File: config.mk
export PLATFORM = ihp-sg13g2
export DESIGN_NAME = clock_divider
export DESIGN_NICKNAME = d
export VERILOG_FILES = /design/src/rtl/clock_divider.sv
export SDC_FILE = /design/constraint.sdc
export NUM_CORES = 1
export LEC_CHECK = 0
export BUFFER_PORTS_ARGS = -buffer_cell sg13g2_buf_2
export CORE_AREA = 25 25 88 91
export DETAILED_ROUTE_END_ITERATION = 6
export DIE_AREA = 0 0 113 116
export PLACE_DENSITY_LB_ADDON = 0.25
export SLEW_MARGIN = 20
export SYNTH_ARGS = -nofsm -noshare
export SYNTH_HDL_FRONTEND = slang
export SYNTH_SLANG_ARGS = --single-unit
File: constraint.sdc
create_clock -name clk_in -period 0.8 [get_ports clk_in]
set_input_delay 0 -clock clk_in [delete_from_list [all_inputs] [get_ports clk_in]]
set_output_delay 0 -clock clk_in [all_outputs]
set_load 0.02 [all_outputs]
File: src/rtl/clock_divider.sv
// Integer clock divider with 50% duty cycle for even and odd ratios.
// Odd ratios stretch the high phase by half an input period with a negedge copy of p.
module clock_divider #(
  parameter int DIVISOR = 5
) (
  input  logic clk_in,
  input  logic rst_n,
  output logic clk_out
);

  localparam int unsigned CW   = (DIVISOR > 1) ? $clog2(DIVISOR) : 1;
  localparam int unsigned HALF = (DIVISOR > 1) ? DIVISOR / 2 : 0;
  localparam int unsigned LAST = (DIVISOR > 1) ? DIVISOR - 1 : 0;

  if (DIVISOR < 1) begin : g_bad
    $error("clock_divider: DIVISOR must be >= 1, got %0d", DIVISOR);
    assign clk_out = 1'b0;
  end else if (DIVISOR == 1) begin : g_pass
    assign clk_out = clk_in & rst_n;
  end else begin : g_div
    logic [CW-1:0] cnt;
    logic [CW-1:0] cnt_next;
    logic          run;
    logic          p;

    // run is low only until the first edge after reset, so that edge lands on cnt=0
    always_comb begin
      cnt_next = '0;
      if (run && (cnt != CW'(LAST))) begin
        cnt_next = cnt + CW'(1);
      end
    end

    always_ff @(posedge clk_in or negedge rst_n) begin
      if (!rst_n) begin
        cnt <= '0;
        run <= 1'b0;
        p   <= 1'b0;
      end else begin
        cnt <= cnt_next;
        run <= 1'b1;
        p   <= (cnt_next < CW'(HALF));
      end
    end

    if ((DIVISOR % 2) == 0) begin : g_even
      assign clk_out = p;
    end else begin : g_odd
      logic q;

      // q trails p by half a period; p and q never toggle on the same edge
      always_ff @(negedge clk_in or negedge rst_n) begin
        if (!rst_n) begin
          q <= 1'b0;
        end else begin
          q <= p;
        end
      end

      assign clk_out = p | q;
    end
  end

endmodule

======== Word level (Yosys, flattened, before mapping) ========
Index checks and enable logic that the tools add are counted.
storage, ports and cells
  flip-flop bits (word level) ............. 6
  bits of input ports ..................... 2
  output and inout port bits .............. 1
  word-level logic and storage cells ...... 10
operators by class
  add/sub/neg operators ................... 1
  $lt $le $gt $ge ......................... 1
  eq/ne operators ......................... 1
  muxes and demuxes ....................... 1
  bitwise gates (word level) .............. 1
  reduce and logical (&&, ||, !) cells .... 1
operators with widths
  kind                                                                           count
  3-bit by 1-bit adder with 3-bit output (second input constant)                 1
  3-bit by 2-bit less-than comparator with 1-bit output (second input constant)  1
  3-bit 2-to-1 mux                                                               1
  3-bit != test (second input constant)                                          1
  1-bit logical AND                                                              1
  1-bit OR                                                                       1

======== Longest topological paths before layout ========
Gate-level depths: netlist (run 1).
  depth after elaboration ................. 4
  gate-level depth with buffers ........... 3
  mapped depth without buffers ............ 3

==> out/metrics.yaml, run 1 <==
outcome:
  status: "finished, violations left"
  violations: "negative setup slack"
yosys:
  ys_ff_latch: 6
  synth_compound_area_share_pct: 8.47
  synth_area_leader_cell: "dfrbpq_1"
  synth_cell_types: 12
  synthXorXnorAreaFrac_pct: 6.78
  synth.area.top_cells: "dfrbpq_1, a21oi_1, and2_1"
  synth_comb_area_leader: "simple AND/OR/NAND/NOR gates"
  synth.avg_cell_area_um2: 20.4
  yosysMostFrequentCell: "dfrbpq_1"
  yosys.area_share.simple_pct: 11.9
  yosysTopAreaCellShare_pct: 68.6
  synth.area.mux_share_pct: 0
  yosys_warnings: 1
  yosysSeqAreaShare_pct: 68.6
  netlist_area_um2: 428
  synth_cells: 21
  syn_nets: 23
  yosys-top-cells-count: "dfrbpq_1, a21oi_1, and2_1, inv_1"
  synth_flop_cell: "dfrbpq_1"
setup_path:
  required_ps: 800
  arrival_ps: 940
  critical_path_class: "reg -> out"
  cp-start-kind: "register"
  crit_fanout: 1
  r2r_setup_slack_ps: 140
  crit_path_end_kind: "output pin"
finish:
  flow.area_growth_from_synthesis_pct: 17.4
  fin_nets: 31
  utilization_pct: 12.5
  drive_gt1_share_pct: 17.9
  final_area_um2: 503
  antenna_cells: 0
placement:
  port_buffers: 2
  hpwlAfterDp_um: 381
  place.gp.congestion: 0.471
  place_area_um2: 454
pwr:
  intPower_mw: 0.557
  combPwrFrac_pct: 6.8
  peakVddDrop_uv: 5810
  leakage_nw: 219
  power_frac_clock_pct: 24.9
  power-per-cell-area_nw_per_um2: 1330
  switching_share_pct: 16.8
  seqPwrFrac_pct: 68.3
  switchingPower_mw: 0.112
timing:
  drv_slew: 0
  setup_violations: 1
  relSlewSlack_pct: 94.5
  setup_tns_ps: -140
  drv_fanout: 0
  hold_viol_final: 0
  worst_slack_ps: -140
  rsz0062_at_grt: "true"
  hold_slack_ps: 194
  skew_ps: 39.1
  tightest_slew_ps: 138
global_routing:
  grt_pass1_vias: 161
  grt_pass1_wl_um: 900
  gr-total-overflow: 0
  antenna_found_initial: 0
  grt_max_degree: 7
  groute.usage.overall_pct: 0.736
cts:
  cts_sinks: 6
  post-cts-setup-buffer-count: 0
  cts_buffers: 3
  htree_levels: 1
  cts_buffer_depth: 2
  ctsRootBufferMaster: "buf_2"
  path_clk_slew_ps: 40
  clock_latency_ps: 180
  cts_tree: "built"
route:
  ant_nets: 0
  wl_per_cell_um: 18.7
  wirelength_um: 523
  vias: 139
  firstDrtPassIters: 2
  drt_iter0_drc: 2
  drc: 0
  vias_per_cell: 4.96
floorplanning:
  die_area_um2: 13100
  core.rowCount: 17
  die_h_um: 116
  core_area_um2: 4010
  start_util_pct: 10.7
  num_tap_cells: 0
  die_x_um: 113
  num_io_pins: 3
min_path:
  hold_path.class: "in -> async"
flow_run:
  maxCapViolCount: 0
-- per-layer routing --
layer   track usage [%]  vias to the layer above  wire, um
Metal5                0                        -         0
Metal4                0                        0         0
Metal3             1.62                        0       285
Metal2             1.27                       57       238
Metal1                -                       82         -
-- area by class of cell --
type                            count  area [um2]
Inverter                            1        5.44
Fill cell                         304        3510
Clock inverter                      1        5.44
Multi-Input combinational cell     12         116
Clock buffer                        4        34.5
Tie cell                            1        7.26
Sequential cell                     6         294
Timing Repair Buffer                3        39.9
-- flip-flops by register name, summed over array words and instances, names as in the netlist --
register,cells
g_div.p,1
g_div.g_odd.q,1
g_div.cnt,3
g_div.run,1
-- power groups by stage --
| stage | Sequential, mW | Combinational [mW] | Clock, mW |
|---|---|---|---|
| final | 0.458 | 0.0455 | 0.167 |
| after global routing | 0.461 | 0.0528 | 0.189 |
| after CTS | 0.458 | 0.0419 | 0.175 |
| after detailed placement | 0.463 | 0.0412 | 0.00932 |
| after global placement | 0.462 | 0.0417 | 0.00932 |
| after floorplan | 0.457 | 0.0309 | 0.00932 |
-- cell usage in the layout (no fill, tap or decap) --
cell type / count
xnor2_1: 1
nor2_1: 1
dfrbpq_1: 6
or2_1: 1
tiehi: 1
buf_2: 4
and2_1: 2
o21ai_1: 1
inv_1: 2
xor2_1: 1
a21oi_1: 3
nand2b_1: 1
buf_1: 2
buf_8: 1
nand2_1: 1
-- critical path: stages (launching register included) --
cell and delay (ps):
dfrbpq_1 160, or2_1 110, buf_8 80
-- metrics by stage --
stage	power (mW)	worst slack (ps)	cells
2_1_floorplan	0.498	111	21
3_3_place_gp	0.513	54.6	24
3_5_place_dp	0.513	59.5	24
4_1_cts	0.675	-142	28
5_1_grt	0.703	-175	28
6_report	0.670	-140	28
-- final timing paths --
path                                          from                 endpoint  cells past startpoint
setup / recovery           g_div.g_odd.q$_DFF_NN0_                  clk_out                      2
setup reg to reg                 g_div.p$_DFF_PN0_  g_div.g_odd.q$_DFF_NN0_                      0
min in group clk_in            g_div.run$_DFF_PN0_        g_div.p$_DFF_PN0_                      1
max in group asynchronous                    rst_n  g_div.g_odd.q$_DFF_NN0_                      1
hold reg to reg                g_div.run$_DFF_PN0_        g_div.p$_DFF_PN0_                      1
hold / removal                               rst_n   g_div.cnt[2]$_DFF_PN0_                      2
-- repair_timing --
item	CTS	global route
resized for setup	0	1
setup endpoints to repair	1	1
gates cloned	0	0
hold buffers	0	0
-- cell families after synthesis --
family | Yosys count
other | 1
AOI/OAI and AO/OA | 4
buffers and inverters | 2
xor gates and xnor gates | 2
and+or+nand+nor | 6
DFF | 6
Note: power is estimated with default switching activity, not from simulation.
==> run 2: changes to the inputs <==
MAX_ROUTING_LAYER = Metal4   (was not set)
==> out/metrics.yaml, run 2 (synthesized netlist as in run 1, its figures left out) <==
pwr:
  seqPwrFrac_pct: 68.3
  switchingPower_mw: 0.113
  switching_share_pct: 16.8
  leakage_nw: 219
  peakVddDrop_uv: 5810
  intPower_mw: 0.557
  combPwrFrac_pct: 6.8
  power-per-cell-area_nw_per_um2: 1330
  power_frac_clock_pct: 24.9
route:
  firstDrtPassIters: 3
  vias_per_cell: 5.00
  vias: 140
  wl_per_cell_um: 19.2
  drc: 0
  drt_iter0_drc: 3
  wirelength_um: 538
  ant_nets: 0
finish:
  drive_gt1_share_pct: 17.9
  fillers: 304
  layout_commonest_cell: "dfrbpq_1"
  final_cell_mix: "dfrbpq_1, buf_2, a21oi_1"
  seq_area_um2: 294
  utilization_pct: 12.5
  largest_register_ffs: 3
  top_register: "g_div.cnt"
  antenna_cells: 0
  multiInputGateArea_um2: 116
  fin_nets: 31
  flow.area_growth_from_synthesis_pct: 17.4
setup_path:
  crit_buf_inv: 1
  cp-startpoint: "g_div.g_odd.q$_DFF_NN0_"
  critical_path_class: "reg -> out"
  crit_path_end_kind: "output pin"
  r2r-end: "g_div.g_odd.q$_DFF_NN0_"
  r2r_setup_slack_ps: 140
  crit_chain: "or2_1, buf_8"
  cp-start-kind: "register"
  slowest_stage: "dfrbpq_1"
  rr_startpoint: "g_div.p$_DFF_PN0_"
  required_ps: 800
  reg2regPathDepth: 0
  crit_family: "flip-flops"
  max_stage_delay_ps: 160
  arrival_ps: 940
  crit_fanout: 1
flow_run:
  maxCapViolCount: 0
floorplanning:
  core.rowCount: 17
  die_h_um: 116
  num_io_pins: 3
  die_area_um2: 13100
  die_x_um: 113
  num_tap_cells: 0
  start_util_pct: 10.7
  core_area_um2: 4010
timing:
  hold_viol_final: 0
  relSlewSlack_pct: 94.5
  rsz0062_at_grt: "true"
  skew_ps: 39.1
  worst_slack_ps: -140
  drv_slew: 0
  setup_violations: 1
  tightest_slew_ps: 138
  hold_slack_ps: 194
  drv_fanout: 0
cts:
  htree_levels: 1
  ctsHoldBuffers: 0
  cts_buffer_depth: 2
  post-cts-setup-buffer-count: 0
  cts_buffers: 3
  path_clk_slew_ps: 40
  cts_tree: "built"
  ctsRootBufferMaster: "buf_2"
  clock_latency_ps: 180
  cts_sinks: 6
global_routing:
  antenna_found_initial: 0
  grt_max_degree: 7
  groute.usage.overall_pct: 1.03
  grt_pass1_vias: 160
  grt_pass1_wl_um: 914
  gr-total-overflow: 0
placement:
  port_buffers: 2
  place_ws_ps: 59.5
  place.gp.congestion: 0.577
  hpwlAfterDp_um: 381
outcome:
  violations: "negative setup slack"
  status: "finished, violations left"
min_path:
  hold_path.class: "in -> async"
-- run 2: cell counts in the layout (fill, tap and decap cells not counted) --
Identical to the previous run, type by type.
-- run 2: stage by stage --
| stage | area, um2 | power (mW) | std cells | TNS (ps) |
|---|---|---|---|---|
| after CTS | 488 | 0.675 | 28 | -142 |
| after detailed placement | 454 | 0.513 | 24 | 0 |
| after global routing | 503 | 0.703 | 28 | -175 |
| final | 503 | 0.670 | 28 | -140 |
| after floorplan | 428 | 0.498 | 21 | 0 |
| after global placement | 454 | 0.513 | 24 | 0 |
-- run 2: layout make-up --
cell class,count,share of cell area (%)
inverter,1,1.08
multi-input combinational,12,23.1
tie,1,1.44
clock buffer,4,6.86
timing repair buffer,3,7.94
sequential,6,58.5
clock inverter,1,1.08
-- run 2: power groups by stage --
| stage | Combinational [mW] | Sequential (mW) | Clock, mW |
|---|---|---|---|
| 2_1_floorplan | 0.0309 | 0.457 | 0.00932 |
| 3_3_place_gp | 0.0417 | 0.462 | 0.00932 |
| 3_5_place_dp | 0.0412 | 0.463 | 0.00932 |
| 4_1_cts | 0.0419 | 0.458 | 0.175 |
| 5_1_grt | 0.0528 | 0.461 | 0.189 |
| 6_report | 0.0455 | 0.458 | 0.167 |
-- run 2: routing by layer --
metal	share of wire (%)	routed length (um)	track usage, %
Metal2	46	249	1.30
Metal3	54	288	1.62
Metal4	0	0	0
Metal5	0	0	-
-- run 2: how the worst max path moves through the flow --
stage                   end  cells past startpoint  slack [ps]
detailed placement  clk_out                      2          60
finish              clk_out                      2        -140
global placement    clk_out                      2          50
global route        clk_out                      2        -180
floorplan           clk_out                      1         110
CTS                 clk_out                      2        -140
-- run 2: repair_timing --
action	4_1_cts	5_1_grt
gates resized for setup	0	1
pin swaps	0	0
setup endpoints to repair	1	1
